`config.mk`:
```
export PLATFORM = ihp-sg13g2
export DESIGN_NAME = hazard_fwd_ctrl_flat
export DESIGN_NICKNAME = d
export VERILOG_FILES = /design/src/rtl/hazard_fwd_ctrl_pkg.sv /design/src/rtl/hazard_fwd_ctrl_if.sv /design/src/rtl/hazard_fwd_ctrl_md_busy_counter.sv /design/src/rtl/hazard_fwd_ctrl.sv /design/src/flat_wrapper.sv
export SDC_FILE = /design/constraint.sdc
export NUM_CORES = 1
export LEC_CHECK = 0
export BUFFER_PORTS_ARGS = -buffer_cell sg13g2_buf_2
export CAP_MARGIN = 0
export CORE_ASPECT_RATIO = 0.6
export CORE_MARGIN = 22
export CORE_UTILIZATION = 45
export DETAILED_ROUTE_END_ITERATION = 6
export MAX_ROUTING_LAYER = Metal4
export PLACE_DENSITY = 0.76
export SLEW_MARGIN = 20
export SYNTH_ARGS = -nofsm -noshare
export SYNTH_HDL_FRONTEND = slang
export SYNTH_HIERARCHICAL = 1
export SYNTH_SLANG_ARGS = --single-unit
```
`constraint.sdc`:
```
create_clock -name clk -period 1.45 [get_ports clk]
set_input_delay 0.29 -clock clk [delete_from_list [all_inputs] [get_ports clk]]
set_output_delay 0.29 -clock clk [all_outputs]
set_load 0.01 [all_outputs]
```
`src/rtl/hazard_fwd_ctrl_pkg.sv`:
```
// Shared encodings for the hazard/forwarding controller: Tuse/Tnew codes,
// bypass-mux select codes, multiply/divide latencies and per-stage records.
package hazard_fwd_ctrl_pkg;

  localparam logic [1:0] TUSE_BRANCH = 2'd0;
  localparam logic [1:0] TUSE_ALU    = 2'd1;
  localparam logic [1:0] TUSE_STORE  = 2'd2;
  localparam logic [1:0] TUSE_NONE   = 2'd3;

  localparam logic [1:0] TNEW_LINK = 2'd0;
  localparam logic [1:0] TNEW_ALU  = 2'd1;
  localparam logic [1:0] TNEW_LOAD = 2'd2;

  localparam logic [1:0] FWD_D_RF  = 2'd0;
  localparam logic [1:0] FWD_D_E   = 2'd1;
  localparam logic [1:0] FWD_D_M   = 2'd2;
  localparam logic [1:0] FWD_E_REG = 2'd0;
  localparam logic [1:0] FWD_E_M   = 2'd1;
  localparam logic [1:0] FWD_E_W   = 2'd2;
  localparam logic       FWD_M_REG = 1'b0;
  localparam logic       FWD_M_W   = 1'b1;

  localparam int unsigned MULT_CYCLES_DEF = 5;
  localparam int unsigned DIV_CYCLES_DEF  = 10;
  localparam int unsigned CNT_W_DEF       = 4;

  typedef struct packed {
    logic [4:0] rs;
    logic [4:0] rt;
    logic [4:0] dst;
    logic [1:0] tnew;
    logic       is_md;
    logic       is_div;
  } e_stage_t;

  typedef struct packed {
    logic [4:0] rt;
    logic [4:0] dst;
    logic [1:0] tnew;
  } m_stage_t;

  function automatic logic [1:0] sat_dec(input logic [1:0] x);
    return (x != 2'd0) ? x - 2'd1 : 2'd0;
  endfunction

  // A producer still needing more cycles than the consumer can wait is an unresolvable RAW.
  function automatic logic raw_hazard(input logic [4:0] x, input logic [1:0] tuse,
                                      input logic [4:0] e_dst, input logic [1:0] e_tnew,
                                      input logic [4:0] m_dst, input logic [1:0] m_tnew);
    return (tuse != TUSE_NONE) && (x != 5'd0) &&
           (((e_dst == x) && (e_tnew > tuse)) || ((m_dst == x) && (m_tnew > tuse)));
  endfunction

endpackage

```
`src/rtl/hazard_fwd_ctrl_if.sv`:
```
// Decode-stage hazard descriptors in, stall / bypass selects / MD status out.
// No handshake: every signal is a level sampled or produced each cycle.
interface hazard_fwd_ctrl_if;
  logic [4:0] D_Rs;
  logic [4:0] D_Rt;
  logic [1:0] D_TuseRs;
  logic [1:0] D_TuseRt;
  logic [4:0] D_Dst;
  logic [1:0] D_Tnew;
  logic       D_IsMD;
  logic       D_IsDiv;
  logic       D_UsesMD;
  logic       Stall;
  logic [1:0] FwdD_Rs;
  logic [1:0] FwdD_Rt;
  logic [1:0] FwdE_Rs;
  logic [1:0] FwdE_Rt;
  logic       FwdM_Rt;
  logic       MD_Start;
  logic       MD_Busy;

  modport master (
    output D_Rs, D_Rt, D_TuseRs, D_TuseRt, D_Dst, D_Tnew, D_IsMD, D_IsDiv, D_UsesMD,
    input  Stall, FwdD_Rs, FwdD_Rt, FwdE_Rs, FwdE_Rt, FwdM_Rt, MD_Start, MD_Busy
  );

  modport slave (
    input  D_Rs, D_Rt, D_TuseRs, D_TuseRt, D_Dst, D_Tnew, D_IsMD, D_IsDiv, D_UsesMD,
    output Stall, FwdD_Rs, FwdD_Rt, FwdE_Rs, FwdE_Rt, FwdM_Rt, MD_Start, MD_Busy
  );
endinterface

```
`src/rtl/hazard_fwd_ctrl_md_busy_counter.sv`:
```
// Multiply/divide busy counter: loaded as an MD instruction leaves E,
// then counts down to zero; busy while nonzero.
module md_busy_counter #(
  parameter int unsigned MULT_CYCLES = 5,
  parameter int unsigned DIV_CYCLES  = 10,
  parameter int unsigned CNT_W       = 4
) (
  input  logic clk,
  input  logic reset_n,
  input  logic load,
  input  logic is_div,
  output logic busy
);

  logic [CNT_W-1:0] cnt_q, cnt_d;

  always_comb begin
    cnt_d = cnt_q;
    if (load) begin
      cnt_d = is_div ? CNT_W'(DIV_CYCLES) : CNT_W'(MULT_CYCLES);
    end else if (cnt_q != '0) begin
      cnt_d = cnt_q - CNT_W'(1);
    end
  end

  always_ff @(posedge clk or negedge reset_n) begin
    if (!reset_n) cnt_q <= '0;
    else          cnt_q <= cnt_d;
  end

  assign busy = (cnt_q != '0);

endmodule

```
`src/rtl/hazard_fwd_ctrl.sv`:
```
// Hazard and forwarding controller for the D/E/M/W MIPS pipeline: tracks
// in-flight destinations and Tnew, drives stall and all operand-bypass selects.
module hazard_fwd_ctrl
  import hazard_fwd_ctrl_pkg::*;
#(
  parameter int unsigned MULT_CYCLES = MULT_CYCLES_DEF,
  parameter int unsigned DIV_CYCLES  = DIV_CYCLES_DEF,
  parameter int unsigned CNT_W       = CNT_W_DEF
) (
  input  logic             clk,
  input  logic             reset_n,
  hazard_fwd_ctrl_if.slave bus
);

  e_stage_t   e_q, e_d;
  m_stage_t   m_q, m_d;
  logic [4:0] w_dst_q, w_dst_d;
  logic       md_busy;
  logic       stall;

  function automatic logic [1:0] fwd_d_sel(input logic [4:0] x);
    if (x == 5'd0)                                 return FWD_D_RF;
    else if (e_q.dst == x && e_q.tnew == TNEW_LINK) return FWD_D_E;
    else if (m_q.dst == x && m_q.tnew == 2'd0)      return FWD_D_M;
    else                                           return FWD_D_RF;
  endfunction

  function automatic logic [1:0] fwd_e_sel(input logic [4:0] x);
    if (x == 5'd0)                             return FWD_E_REG;
    else if (m_q.dst == x && m_q.tnew == 2'd0) return FWD_E_M;
    else if (w_dst_q == x)                     return FWD_E_W;
    else                                       return FWD_E_REG;
  endfunction

  md_busy_counter #(
    .MULT_CYCLES(MULT_CYCLES),
    .DIV_CYCLES (DIV_CYCLES),
    .CNT_W      (CNT_W)
  ) u_md_cnt (
    .clk    (clk),
    .reset_n(reset_n),
    .load   (e_q.is_md),
    .is_div (e_q.is_div),
    .busy   (md_busy)
  );

  // An MD instruction in E has not loaded the counter yet, so it must block MD users too.
  always_comb begin
    stall = raw_hazard(bus.D_Rs, bus.D_TuseRs, e_q.dst, e_q.tnew, m_q.dst, m_q.tnew) |
            raw_hazard(bus.D_Rt, bus.D_TuseRt, e_q.dst, e_q.tnew, m_q.dst, m_q.tnew) |
            (bus.D_UsesMD & (md_busy | e_q.is_md));

    m_d.rt   = e_q.rt;
    m_d.dst  = e_q.dst;
    m_d.tnew = sat_dec(e_q.tnew);
    w_dst_d  = m_q.dst;

    e_d = '0;
    if (!stall) begin
      e_d.rs     = bus.D_Rs;
      e_d.rt     = bus.D_Rt;
      e_d.dst    = bus.D_Dst;
      e_d.tnew   = bus.D_Tnew;
      e_d.is_md  = bus.D_IsMD;
      e_d.is_div = bus.D_IsDiv;
    end
  end

  always_ff @(posedge clk or negedge reset_n) begin
    if (!reset_n) begin
      e_q     <= '0;
      m_q     <= '0;
      w_dst_q <= '0;
    end else begin
      e_q     <= e_d;
      m_q     <= m_d;
      w_dst_q <= w_dst_d;
    end
  end

  assign bus.Stall    = stall;
  assign bus.FwdD_Rs  = fwd_d_sel(bus.D_Rs);
  assign bus.FwdD_Rt  = fwd_d_sel(bus.D_Rt);
  assign bus.FwdE_Rs  = fwd_e_sel(e_q.rs);
  assign bus.FwdE_Rt  = fwd_e_sel(e_q.rt);
  assign bus.FwdM_Rt  = (m_q.rt != 5'd0 && w_dst_q == m_q.rt) ? FWD_M_W : FWD_M_REG;
  assign bus.MD_Start = e_q.is_md;
  assign bus.MD_Busy  = md_busy;

endmodule

```
`src/flat_wrapper.sv`:
```
// flat-port wrapper written by rule: the top's interface ports become plain ports
module hazard_fwd_ctrl_flat import hazard_fwd_ctrl_pkg::*;
#(
  parameter int unsigned MULT_CYCLES = MULT_CYCLES_DEF,
  parameter int unsigned DIV_CYCLES  = DIV_CYCLES_DEF,
  parameter int unsigned CNT_W       = CNT_W_DEF
)
  (clk, reset_n, bus_D_Rs, bus_D_Rt, bus_D_TuseRs, bus_D_TuseRt, bus_D_Dst, bus_D_Tnew, bus_D_IsMD, bus_D_IsDiv, bus_D_UsesMD, bus_Stall, bus_FwdD_Rs, bus_FwdD_Rt, bus_FwdE_Rs, bus_FwdE_Rt, bus_FwdM_Rt, bus_MD_Start, bus_MD_Busy);
  hazard_fwd_ctrl_if bus_i ();
  input  logic clk;
  input  logic reset_n;
  input wire logic [$bits(bus_i.D_Rs)-1:0] bus_D_Rs;
  input wire logic [$bits(bus_i.D_Rt)-1:0] bus_D_Rt;
  input wire logic [$bits(bus_i.D_TuseRs)-1:0] bus_D_TuseRs;
  input wire logic [$bits(bus_i.D_TuseRt)-1:0] bus_D_TuseRt;
  input wire logic [$bits(bus_i.D_Dst)-1:0] bus_D_Dst;
  input wire logic [$bits(bus_i.D_Tnew)-1:0] bus_D_Tnew;
  input wire logic [$bits(bus_i.D_IsMD)-1:0] bus_D_IsMD;
  input wire logic [$bits(bus_i.D_IsDiv)-1:0] bus_D_IsDiv;
  input wire logic [$bits(bus_i.D_UsesMD)-1:0] bus_D_UsesMD;
  output wire logic [$bits(bus_i.Stall)-1:0] bus_Stall;
  output wire logic [$bits(bus_i.FwdD_Rs)-1:0] bus_FwdD_Rs;
  output wire logic [$bits(bus_i.FwdD_Rt)-1:0] bus_FwdD_Rt;
  output wire logic [$bits(bus_i.FwdE_Rs)-1:0] bus_FwdE_Rs;
  output wire logic [$bits(bus_i.FwdE_Rt)-1:0] bus_FwdE_Rt;
  output wire logic [$bits(bus_i.FwdM_Rt)-1:0] bus_FwdM_Rt;
  output wire logic [$bits(bus_i.MD_Start)-1:0] bus_MD_Start;
  output wire logic [$bits(bus_i.MD_Busy)-1:0] bus_MD_Busy;
  assign bus_i.D_Rs = bus_D_Rs;
  assign bus_i.D_Rt = bus_D_Rt;
  assign bus_i.D_TuseRs = bus_D_TuseRs;
  assign bus_i.D_TuseRt = bus_D_TuseRt;
  assign bus_i.D_Dst = bus_D_Dst;
  assign bus_i.D_Tnew = bus_D_Tnew;
  assign bus_i.D_IsMD = bus_D_IsMD;
  assign bus_i.D_IsDiv = bus_D_IsDiv;
  assign bus_i.D_UsesMD = bus_D_UsesMD;
  assign bus_Stall = bus_i.Stall;
  assign bus_FwdD_Rs = bus_i.FwdD_Rs;
  assign bus_FwdD_Rt = bus_i.FwdD_Rt;
  assign bus_FwdE_Rs = bus_i.FwdE_Rs;
  assign bus_FwdE_Rt = bus_i.FwdE_Rt;
  assign bus_FwdM_Rt = bus_i.FwdM_Rt;
  assign bus_MD_Start = bus_i.MD_Start;
  assign bus_MD_Busy = bus_i.MD_Busy;
  hazard_fwd_ctrl #(.MULT_CYCLES(MULT_CYCLES), .DIV_CYCLES(DIV_CYCLES), .CNT_W(CNT_W)) u_core (.clk(clk), .reset_n(reset_n), .bus(bus_i));
endmodule
```
==> results of run 1 <==
==> flip-flops by register name, indices dropped and copies added (netlist names) <==
name                   cells
u_core/e_q                18
u_core/w_dst_d             5
u_core/bus.MD_Start        1
u_core/u_md_cnt/cnt_q      4
u_core/w_dst_q             5
u_core/m_q                 7
==> power breakdown <==
group | total, W | switching, W | internal, W
Sequential | 0.00186 | 0.000135 | 0.00173
Combinational | 0.000556 | 0.000261 | 0.000295
Clock | 0.000451 | 0.000224 | 0.000227
==> final cells by class <==
class                      instances  area, um2  share of cell area
inverter                          22        120              0.0257
multi-input combinational        146       1800               0.387
timing repair buffer              67        624               0.134
clock buffer                       9        131              0.0280
sequential                        40       1980               0.426
==> through the flow <==
| step | power (W) | setup TNS (ns) | util | instance area (um2) | worst slack (ns) |
|---|---|---|---|---|---|
| 2_1_floorplan | 0.00217 | 0 | - | 3900 | 0.145 |
| 3_3_place_gp | 0.00234 | 0 | 0.526 | 4290 | 0.0355 |
| 3_5_place_dp | 0.00236 | 0 | 0.526 | 4290 | 0.0230 |
| 4_1_cts | 0.00285 | 0 | 0.555 | 4530 | 0.000747 |
| 5_1_grt | 0.00299 | -0.241 | 0.571 | 4660 | -0.0829 |
| 6_report | 0.00287 | -0.000885 | 0.571 | 4660 | -0.000885 |
==> cells in the mapped netlist (all sizes together), types with 3 or more instances <==
| cell | number | area share |
|---|---|---|
| nand4 | 6 | 0.017 |
| or2 | 6 | 0.014 |
| a221oi | 3 | 0.011 |
| nor2b | 7 | 0.016 |
| nor2 | 9 | 0.017 |
| nand3 | 5 | 0.012 |
| xor2 | 28 | 0.10 |
| dfrbpq | 40 | 0.50 |
| buf | 4 | 0.020 |
| nand2 | 6 | 0.011 |
| nor3 | 32 | 0.11 |
| inv | 22 | 0.031 |
| a21o | 3 | 0.0098 |
| o21ai | 7 | 0.016 |
| nor4 | 7 | 0.022 |
| xnor2 | 14 | 0.052 |
| nand2b | 5 | 0.012 |
==> kinds of logic after synthesis <==
family	after synthesis	synth area share
xor gates and xnor gates	42	0.156
buffers and inverters	26	0.0503
and+or+nand+nor	88	0.246
DFF	40	0.503
AOI/OAI and AO/OA	16	0.0447
==> placed cells by master (no fill, tap or decap) <==
master | netlist | routed
or4_1 | 2 | 2
dfrbpq_2 | 0 | 13
inv_1 | 22 | 22
nor4_2 | 1 | 1
o21ai_1 | 7 | 7
nor4_1 | 6 | 6
nand2b_1 | 5 | 5
buf_4 | 2 | 10
nor2_1 | 9 | 7
xnor2_1 | 14 | 14
or2_1 | 6 | 6
a21o_1 | 3 | 3
nor2_2 | 0 | 2
and2_1 | 2 | 2
dfrbpq_1 | 40 | 27
nor3_1 | 13 | 6
nor2b_1 | 7 | 7
buf_1 | 0 | 18
and4_1 | 1 | 1
nand3_1 | 5 | 5
nor3_2 | 19 | 26
buf_8 | 2 | 3
a221oi_1 | 3 | 3
a22oi_1 | 1 | 1
a21oi_1 | 2 | 2
nand4_1 | 6 | 6
buf_2 | 0 | 45
nand2_1 | 6 | 6
xor2_1 | 28 | 28
==> worst reg2reg max path: stages, from the launching register on <==
cell and delay [ns]:
dfrbpq_2 0.21, buf_8 0.08, xor2_1 0.09, nor3_1 0.17
nand4_1 0.12, nand3_1 0.09, buf_1 0.08, buf_2 0.10
buf_2 0.17, nor3_2 0.07
==> timing repair <==
action / CTS / global route
setup buffers: 4 / 9
resized for setup: 13 / 13
endpoints found under the setup margin: 7 / 9
hold endpoints to repair: 0 / 0
hold buffers: 0 / 0
pin swaps: 7 / 10
==> layer usage <==
| layer | share of wire | global-route usage | up-vias |
|---|---|---|---|
| Metal1 | - | - | 892 |
| Metal2 | 0.51 | 0.121 | 743 |
| Metal3 | 0.47 | 0.0953 | 49 |
| Metal4 | 0.027 | 0 | 0 |
| Metal5 | 0 | - | - |
==> path summary, 6_finish.rpt <==
check                                            start                                   end  slack [ns]
max                        u_core/w_dst_d[3]$_DFF_PN0_                             bus_Stall     -0.0009
min                                       bus_D_Dst[4]               u_core/e_q[8]$_DFF_PN0_        0.22
max reg2reg                u_core/w_dst_d[3]$_DFF_PN0_              u_core/e_q[16]$_DFF_PN0_        0.16
min reg2reg                    u_core/e_q[9]$_DFF_PN0_               u_core/m_q[7]$_DFF_PN0_        0.24
max in group asynchronous                      reset_n              u_core/m_q[10]$_DFF_PN0_        0.85
min in group asynchronous                      reset_n  u_core/u_md_cnt/cnt_q[3]$_DFFE_PN0P_        0.46
==> flow_summary.json, run 1 <==
{
  "critPathArrivalTime_ns": 1.16,
  "synth.distinct_cells": 25,
  "core_area_um2": 8160,
  "ys_warn_count": 5,
  "antenna_found_initial": 0,
  "finClkSkew_ns": 0.00480,
  "drc_errors": 0,
  "initial_core_util": 0.478,
  "diodes": 0,
  "rows": 18,
  "cp.buffers_inverters": 2,
  "crit_chain": "buf_8 > xor2_1 > nor3_1 > nand4_1 > nand3_1 > or2_1 > buf_2",
  "critPathRequiredTime_ns": 1.16,
  "dp.cells": 262,
  "dieArea_um2": 19100,
  "startpoint_type": "register",
  "numCtsBuffers": 9,
  "failed_checks": "negative setup slack",
  "drv_fanout": 0,
  "clk_pin_slew_ns": 0.04,
  "route.detailed.wl_per_inst_um": 26.4,
  "synth_fp_nets": 238,
  "dr_wl_metal4_um": 206,
  "drive_above_1_share": 0.352,
  "grt_max_degree": 9,
  "path_class": "register to output pin",
  "grt_pass1_vias": 1658,
  "vias_per_cell": 5.93,
  "hold_class": "primary input to register",
  "hpwl_mm": 5.93,
  "fin_crit_ns": 1.45,
  "cts_tree": "built",
  "place_congestion": 0.651,
  "grt_usage": 0.0740,
  "place.port_buffers": 37,
  "setup_slack_ns": -0.000885,
  "p_leak_nw": 245,
  "area_growth_pct": 19.5,
  "syn_area_um2": 3900,
  "nWellTaps": 0,
  "outcome": "finished with violations",
  "synthCells": 212,
  "clockBufferDepth": 2,
  "route.metal3.wl_mm": 3.49,
  "timing.critical_path.fanout_max": 4,
  "slew_violations": 0,
  "ir_drop_mv": 5.36,
  "finalSetupViolations": 1,
  "hold_depth": 3,
  "vias": 1684,
  "die_h_um": 116,
  "firstDrtPassIters": 4,
  "totalWireLength_mm": 7.50,
  "rsz0062_at_grt": "yes",
  "cp_top_family": "simple AND/OR/NAND/NOR gates",
  "worst_pin_slew_ns": 0.219,
  "cp.depth": 7,
  "ant_nets": 0,
  "grt_pass1_wl_mm": 11.2,
  "critPathSlowestCell": "dfrbpq_2",
  "hold_violations": 0,
  "fillerInstances": 447,
  "end_kind": "output pin",
  "nNetsFinal": 312,
  "synth_flop_cell": "dfrbpq_1",
  "ios": 38,
  "synth-seq-cells": 40,
  "fmax_ghz": 0.689,
  "metal2Wirelength_mm": 3.80,
  "grt-ovfl-total": 0,
  "clock-root-buffer": "buf_4",
  "fin_cells": 284,
  "avgSynthCellArea_um2": 18.4,
  "cts.sinks": 40,
  "max_stage_delay_ns": 0.21,
  "cap_violations": 0,
  "drt-initial-drc-count": 77,
  "whs_ns": 0.222,
  "power.density_nw_per_um2": 616,
  "die_w_um": 164,
  "yosysSeqAreaShare": 0.503,
  "slew_headroom": 0.913,
  "h-tree-depth": 3,
  "reg2regPathDepth": 9,
  "clkLatencyLatePin_ns": 0.22,
  "period_share": 1.00
}
Power figures use the tool's default switching activity.
==> inputs of run 2 (changes only) <==
--- a/config.mk
+++ b/config.mk
@@ -11,10 +11,10 @@
 export CORE_MARGIN = 22
 export CORE_UTILIZATION = 45
 export DETAILED_ROUTE_END_ITERATION = 6
+export GPL_TIMING_DRIVEN = 0
 export MAX_ROUTING_LAYER = Metal4
 export PLACE_DENSITY = 0.76
 export SLEW_MARGIN = 20
 export SYNTH_ARGS = -nofsm -noshare
 export SYNTH_HDL_FRONTEND = slang
-export SYNTH_HIERARCHICAL = 1
 export SYNTH_SLANG_ARGS = --single-unit
==> run 2 against run 1 <==
  * The flow still finishes with violations (negative setup slack)
  * Maximum frequency is 13% lower
  * Synthesized area is 2.7% lower
  * First-iteration DRC count shrank 1.3%
  * Hold slack worse by 0.0080 ns
  * Synthesized cell count down 1.9%
  * Register-to-register slack worse by 0.08 ns
  * Die area decreased by 1.8%
  * Cell count is 2.1% higher
  * Sequential share of layout area shrank 1.9 points
  * Setup slack lost 0.23 ns
  * Design area grew 4.0%
  * Largest cell class unchanged
  * Highest routed layer unchanged
==> flow_summary.json, run 2 <==
{
  "antenna_found_initial": 0,
  "initial_core_util": 0.472,
  "power.density_nw_per_um2": 604,
  "setup_slack_ns": -0.226,
  "clock-root-buffer": "buf_4",
  "hpwl_mm": 5.53,
  "clkLatencyLatePin_ns": 0.23,
  "r2r-end": "u_core.e_q[4]$_DFF_PN0_",
  "worstHoldStart": "bus_D_Dst[4]",
  "clk_pin_slew_ns": 0.04,
  "ir_drop_mv": 5.67,
  "totalWireLength_mm": 7.47,
  "end_kind": "output pin",
  "synth.most_common_cell": "dfrbpq_1",
  "place.port_buffers": 37,
  "finalSetupViolations": 4,
  "yosysSeqAreaShare": 0.517,
  "drt-initial-drc-count": 76,
  "critPathArrivalTime_ns": 1.39,
  "worst_pin_slew_ns": 0.230,
  "vias": 1721,
  "cts_tree": "built",
  "ant_nets": 0,
  "reg2regPathDepth": 9,
  "grt_pass1_vias": 1882,
  "final_common_cell": "buf_2",
  "final_cell_mix": "buf_2, dfrbpq_1, xor2_1",
  "p_leak_nw": 231,
  "ios": 38,
  "ys_warn_count": 1,
  "clockBufferDepth": 2,
  "timing.critical_path.fanout_max": 4,
  "finalCoreUtilization": 0.603,
  "synth-seq-cells": 40,
  "place_congestion": 0.659,
  "h-tree-depth": 3,
  "synthCells": 208,
  "place_ws_ns": -0.358,
  "core_area_um2": 8030,
  "synth_top_cells_by_count": "dfrbpq_1, xor2_1, nor3_1",
  "drc_errors": 0,
  "drv_fanout": 0,
  "synth_fp_nets": 234,
  "synth.distinct_cells": 24,
  "top_regs": "u_core.e_q (18), u_core.m_q (7)",
  "synth_top_cell_by_area": "dfrbpq_1",
  "area_growth_pct": 27.8,
  "synth_flop_cell": "dfrbpq_1",
  "fin_area_um2": 4850,
  "firstDrtPassIters": 4,
  "numCtsBuffers": 9,
  "critPathRequiredTime_ns": 1.16,
  "vias_per_cell": 5.93,
  "fmax_ghz": 0.597,
  "die_w_um": 163,
  "synth_area_leaders": "dfrbpq_1, xor2_1, xnor2_1",
  "avgSynthCellArea_um2": 18.2,
  "grt-ovfl-total": 0,
  "grt_pass1_wl_mm": 11.8,
  "fin_crit_ns": 1.68,
  "dieArea_um2": 18700,
  "nNetsFinal": 318,
  "route.detailed.wl_per_inst_um": 25.8,
  "route.metal3.wl_mm": 3.55,
  "slew_violations": 0,
  "cap_violations": 0,
  "hold_depth": 3,
  "metal2Wirelength_mm": 3.80,
  "rows": 18,
  "outcome": "finished with violations",
  "r2r_slack_ns": 0.08,
  "tns_ns": -0.292,
  "dr_wl_metal4_um": 112,
  "r2r-start": "u_core.w_dst_d[2]$_DFF_PN0_",
  "place_area_um2": 4210,
  "hold_violations": 0,
  "nWellTaps": 0,
  "diodes": 0,
  "startpoint_type": "primary input",
  "finClkSkew_ns": 0.00555,
  "failed_checks": "negative setup slack",
  "rsz0062_at_grt": "yes",
  "path_class": "primary input to output pin",
  "largest_reg_flops": 18,
  "period_share": 1.16,
  "top_register": "u_core.e_q",
  "die_h_um": 115,
  "cts.sinks": 40,
  "syn_area_um2": 3790,
  "grt_max_degree": 9,
  "hold_end": "u_core.e_q[8]$_DFF_PN0_",
  "drive_above_1_share": 0.324,
  "p_total_w": 0.00293,
  "synth_top_cell_area_share": 0.517,
  "grt_usage": 0.0814,
  "slew_headroom": 0.908,
  "hold_class": "primary input to register"
}
## run 2: cell types whose count changed after synthesis, sizes merged, moves of 2 or more
cell    previous run  this run
nand3              5         1
a221oi             3         1
nor2               9         7
o21ai              7        10
nand2              6        10
a21o               3         1
a21oi              2         4
or2                6         3
inv               22        20
## run 2: timing repair
item,in CTS,in global routing
pin swaps,13,14
resized for setup,35,15
setup endpoints to repair,4,19
setup buffers,33,8
hold buffers,0,0
## run 2: metal layers
layer / track usage / share of wire / vias to the layer above
Metal5: - / 0 / -
Metal2: 0.136 / 0.51 / 789
Metal3: 0.0998 / 0.48 / 27
Metal1: - / - / 905
Metal4: 0.00103 / 0.015 / 0
## run 2: stage by stage
stage | cells | hold WS (ns)
after floorplan | 208 | 0.220
after global placement | 245 | 0.233
after detailed placement | 256 | 0.227
after CTS | 298 | 0.203
after global routing | 290 | 0.205
final | 290 | 0.214
## run 2: layout make-up
| type | count | area (um2) |
|---|---|---|
| flip-flops and latches | 40 | 1970 |
| fillers | 418 | 3190 |
| multi-input cells | 144 | 1750 |
| plain buffers | 4 | 76.2 |
| inverters | 20 | 109 |
| repair buffers | 73 | 813 |
| clock buffers | 9 | 131 |
## run 2: cell families (layout without fill, tap and decap cells)
logic type / count (synthesis) / count (layout) / synth area share
AND/OR/NAND/NOR: 83 / 83 / 0.226
XOR/XNOR: 43 / 43 / 0.165
flip-flops: 40 / 40 / 0.517
buffers and inverters: 24 / 106 / 0.0464
AO/OA/AOI/OAI: 18 / 18 / 0.0464
## run 2: power breakdown
part / internal (W) / switching (W)
Clock: 0.000227 / 0.000223
Sequential: 0.00173 / 0.000122
Combinational: 0.000346 / 0.000281
## run 2: worst max path at each step
stage | startpoint | endpoint | slack, ns
finish | bus_D_Rt[2] | bus_Stall | -0.23
global route | bus_D_Rt[2] | bus_Stall | -0.28
CTS | u_core.w_dst_d[4]$_DFF_PN0_ | bus_Stall | -0.15
detailed placement | bus_D_Rs[2] | bus_Stall | -0.36
global placement | bus_D_Rt[3] | bus_Stall | -0.14
floorplan | bus_D_Rs[2] | bus_Stall | 0.14
## run 2: worst max-delay path: stages
cell,delay (ns)
buf_8,0.06
nor4_2,0.21
buf_1,0.13
a221oi_1,0.09
nand4_1,0.07
nand3_1,0.15
buf_4,0.13
buf_16,0.07
or2_1,0.09
buf_2,0.08
==> inputs of run 3 (changes only) <==
--- a/config.mk
+++ b/config.mk
@@ -13,7 +13,7 @@
 export DETAILED_ROUTE_END_ITERATION = 6
 export GPL_TIMING_DRIVEN = 0
 export MAX_ROUTING_LAYER = Metal4
-export PLACE_DENSITY = 0.76
+export PLACE_DENSITY = 0.79
 export SLEW_MARGIN = 20
 export SYNTH_ARGS = -nofsm -noshare
 export SYNTH_HDL_FRONTEND = slang
==> constraint.sdc (replaced) <==
create_clock -name clk -period 1.42 [get_ports clk]
set_input_delay 0.284 -clock clk [delete_from_list [all_inputs] [get_ports clk]]
set_output_delay 0.284 -clock clk [all_outputs]
set_load 0.01 [all_outputs]
==> run 3 against run 2 <==
  * The run still ends with negative setup slack unresolved
  * Design area is 0.22% lower
  * First-iteration DRC count is 41% lower
  * Global-route usage is 0.32 points lower
  * Critical path depth is 2 lower
  * Sequential power is 2% higher
  * Clock power is 3% higher
  * Die area stayed put
  * Register-to-register slack worse by 0.02 ns
  * Via count is 2.3% lower
  * Combinational power is 3% higher
  * Core utilization is 0.14 points lower
  * Critical endpoint unchanged
  * Largest cell class unchanged
  * Largest power group unchanged
==> flow_summary.json, run 3 (same netlist as run 2, synthesis figures left out) <==
{
  "ir_drop_mv": 6.38,
  "finalCoreUtilization": 0.602,
  "drc_errors": 0,
  "cts.sinks": 40,
  "finalSetupViolations": 4,
  "antenna_found_initial": 0,
  "worst_pin_slew_ns": 0.235,
  "vias": 1682,
  "dr_wl_metal4_um": 92,
  "totalWireLength_mm": 7.43,
  "clkLatencyLatePin_ns": 0.22,
  "grt_pass1_vias": 1805,
  "whs_ns": 0.220,
  "end_kind": "output pin",
  "nNetsFinal": 315,
  "fin_crit_ns": 1.64,
  "outcome": "finished with violations",
  "top_register": "u_core.e_q",
  "die_h_um": 115,
  "clock-root-buffer": "buf_4",
  "h-tree-depth": 3,
  "period_share": 1.15,
  "r2r-end": "u_core.e_q[3]$_DFF_PN0_",
  "power_frac_seq": 0.630,
  "drv_fanout": 0,
  "drive_above_1_share": 0.334,
  "hpwl_mm": 5.55,
  "place_congestion": 0.659,
  "ff_latch_area_um2": 1970,
  "place.port_buffers": 37,
  "hold_end": "u_core.e_q[8]$_DFF_PN0_",
  "cap_violations": 0,
  "ant_nets": 0,
  "hold_class": "primary input to register",
  "failed_checks": "negative setup slack",
  "grt-ovfl-total": 0,
  "timing.critical_path.fanout_max": 4,
  "critPathArrivalTime_ns": 1.35,
  "route.metal3.wl_mm": 3.47,
  "grt_max_degree": 9,
  "p_int_w": 0.00234,
  "grt_pass1_wl_mm": 11.4,
  "ios": 38,
  "path_class": "register to output pin",
  "reg2regPathDepth": 8,
  "area_growth_pct": 27.5,
  "power.density_nw_per_um2": 620,
  "hold_depth": 3,
  "r2r_slack_ns": 0.06,
  "r2r-start": "u_core.w_dst_d[2]$_DFF_PN0_",
  "finClkSkew_ns": 0.00517,
  "clockPowerShare": 0.154,
  "fillerInstances": 419,
  "combPwrFrac": 0.215,
  "rows": 18,
  "nWellTaps": 0,
  "core_area_um2": 8030,
  "grt_usage": 0.0782,
  "p_leak_nw": 231,
  "route.detailed.wl_per_inst_um": 25.9,
  "setup_slack_ns": -0.218,
  "fmax_ghz": 0.611,
  "startpoint_type": "register",
  "hold_buffers": 0,
  "clockBufferDepth": 2,
  "slew_headroom": 0.906,
  "top_regs": "u_core.e_q (18), u_core.m_q (7)",
  "place_ws_ns": -0.383,
  "numCtsBuffers": 9,
  "worstHoldStart": "bus_D_Dst[4]",
  "vias_per_cell": 5.86,
  "final_cell_mix": "buf_2, dfrbpq_1, xor2_1",
  "p_sw_frac": 0.219,
  "metal2Wirelength_mm": 3.87,
  "p_total_w": 0.00300,
  "power.switching_w": 0.000657,
  "cts_tree": "built",
  "slew_violations": 0,
  "diodes": 0,
  "die_w_um": 163,
  "initial_core_util": 0.472,
  "drt-initial-drc-count": 45,
  "largest_reg_flops": 18,
  "final_common_cell": "buf_2",
  "multi_input_area_um2": 1790,
  "rsz0062_at_grt": "yes",
  "dieArea_um2": 18700,
  "clk_pin_slew_ns": 0.04,
  "hold_violations": 0,
  "firstDrtPassIters": 4,
  "critPathRequiredTime_ns": 1.14
}
## run 3: cell types whose count changed in the layout (fill, tap and decap cells not counted), moves of 2 or more
cell / before / now
nor4_1: 5 / 3
nor3_2: 21 / 23
buf_2: 41 / 36
nor4_2: 2 / 4
buf_4: 12 / 14
nor3_1: 10 / 8
## run 3: final cells by class
cell class                      instances  area share
Multi-Input combinational cell        144       0.371
Sequential cell                        40       0.407
Clock buffer                            9      0.0270
Timing Repair Buffer                   71       0.162
Buffer                                  3      0.0109
Inverter                               20      0.0225
## run 3: power groups by stage
| stage | Sequential, W | Clock [W] | Combinational [W] |
|---|---|---|---|
| 2_1_floorplan | 0.00187 | 0 | 0.000337 |
| 3_5_place_dp | 0.00191 | 0 | 0.000486 |
| 5_1_grt | 0.00191 | 0.000520 | 0.000701 |
| 6_report | 0.00189 | 0.000463 | 0.000645 |
| 4_1_cts | 0.00189 | 0.000478 | 0.000582 |
| 3_3_place_gp | 0.00190 | 0 | 0.000455 |
## run 3: repair_timing
action                                  CTS  global route
endpoints found under the setup margin    8            25
pin swaps                                13            16
gates cloned                              0             0
gates resized for setup                  31            20
setup buffers                            27             8
## run 3: routing by layer
layer,GRT usage,share of wire,up-vias
Metal2,0.134,0.52,760
Metal5,-,0,-
Metal1,-,-,896
Metal4,0,0.012,0
Metal3,0.0944,0.47,26
## run 3: worst max-delay path by stage
stage	slack, ns	cells past startpoint	from	to
CTS	-0.18	8	u_core.w_dst_d[3]$_DFF_PN0_	bus_Stall
global route	-0.36	8	u_core.w_dst_d[4]$_DFF_PN0_	bus_Stall
detailed placement	-0.38	9	bus_D_Rs[2]	bus_Stall
global placement	-0.16	8	bus_D_Rt[3]	bus_Stall
floorplan	0.12	6	bus_D_Rs[2]	bus_Stall
finish	-0.22	8	u_core.w_dst_d[4]$_DFF_PN0_	bus_Stall
## run 3: through the flow
stage | std cells | setup TNS, ns | cell area, um2
2_1_floorplan | 208 | 0 | 3790
3_3_place_gp | 245 | -0.158 | 4130
3_5_place_dp | 256 | -1.48 | 4210
4_1_cts | 288 | -0.830 | 4690
5_1_grt | 287 | -1.33 | 4840
6_report | 287 | -0.379 | 4840
## run 3: critical path, stage by stage, from the launching register on
cell	delay [ns]
dfrbpq_2	0.20
or2_1	0.11
a221oi_1	0.21
nand4_1	0.17
nand3_1	0.10
buf_4	0.12
buf_16	0.07
or2_1	0.06
buf_2	0.08
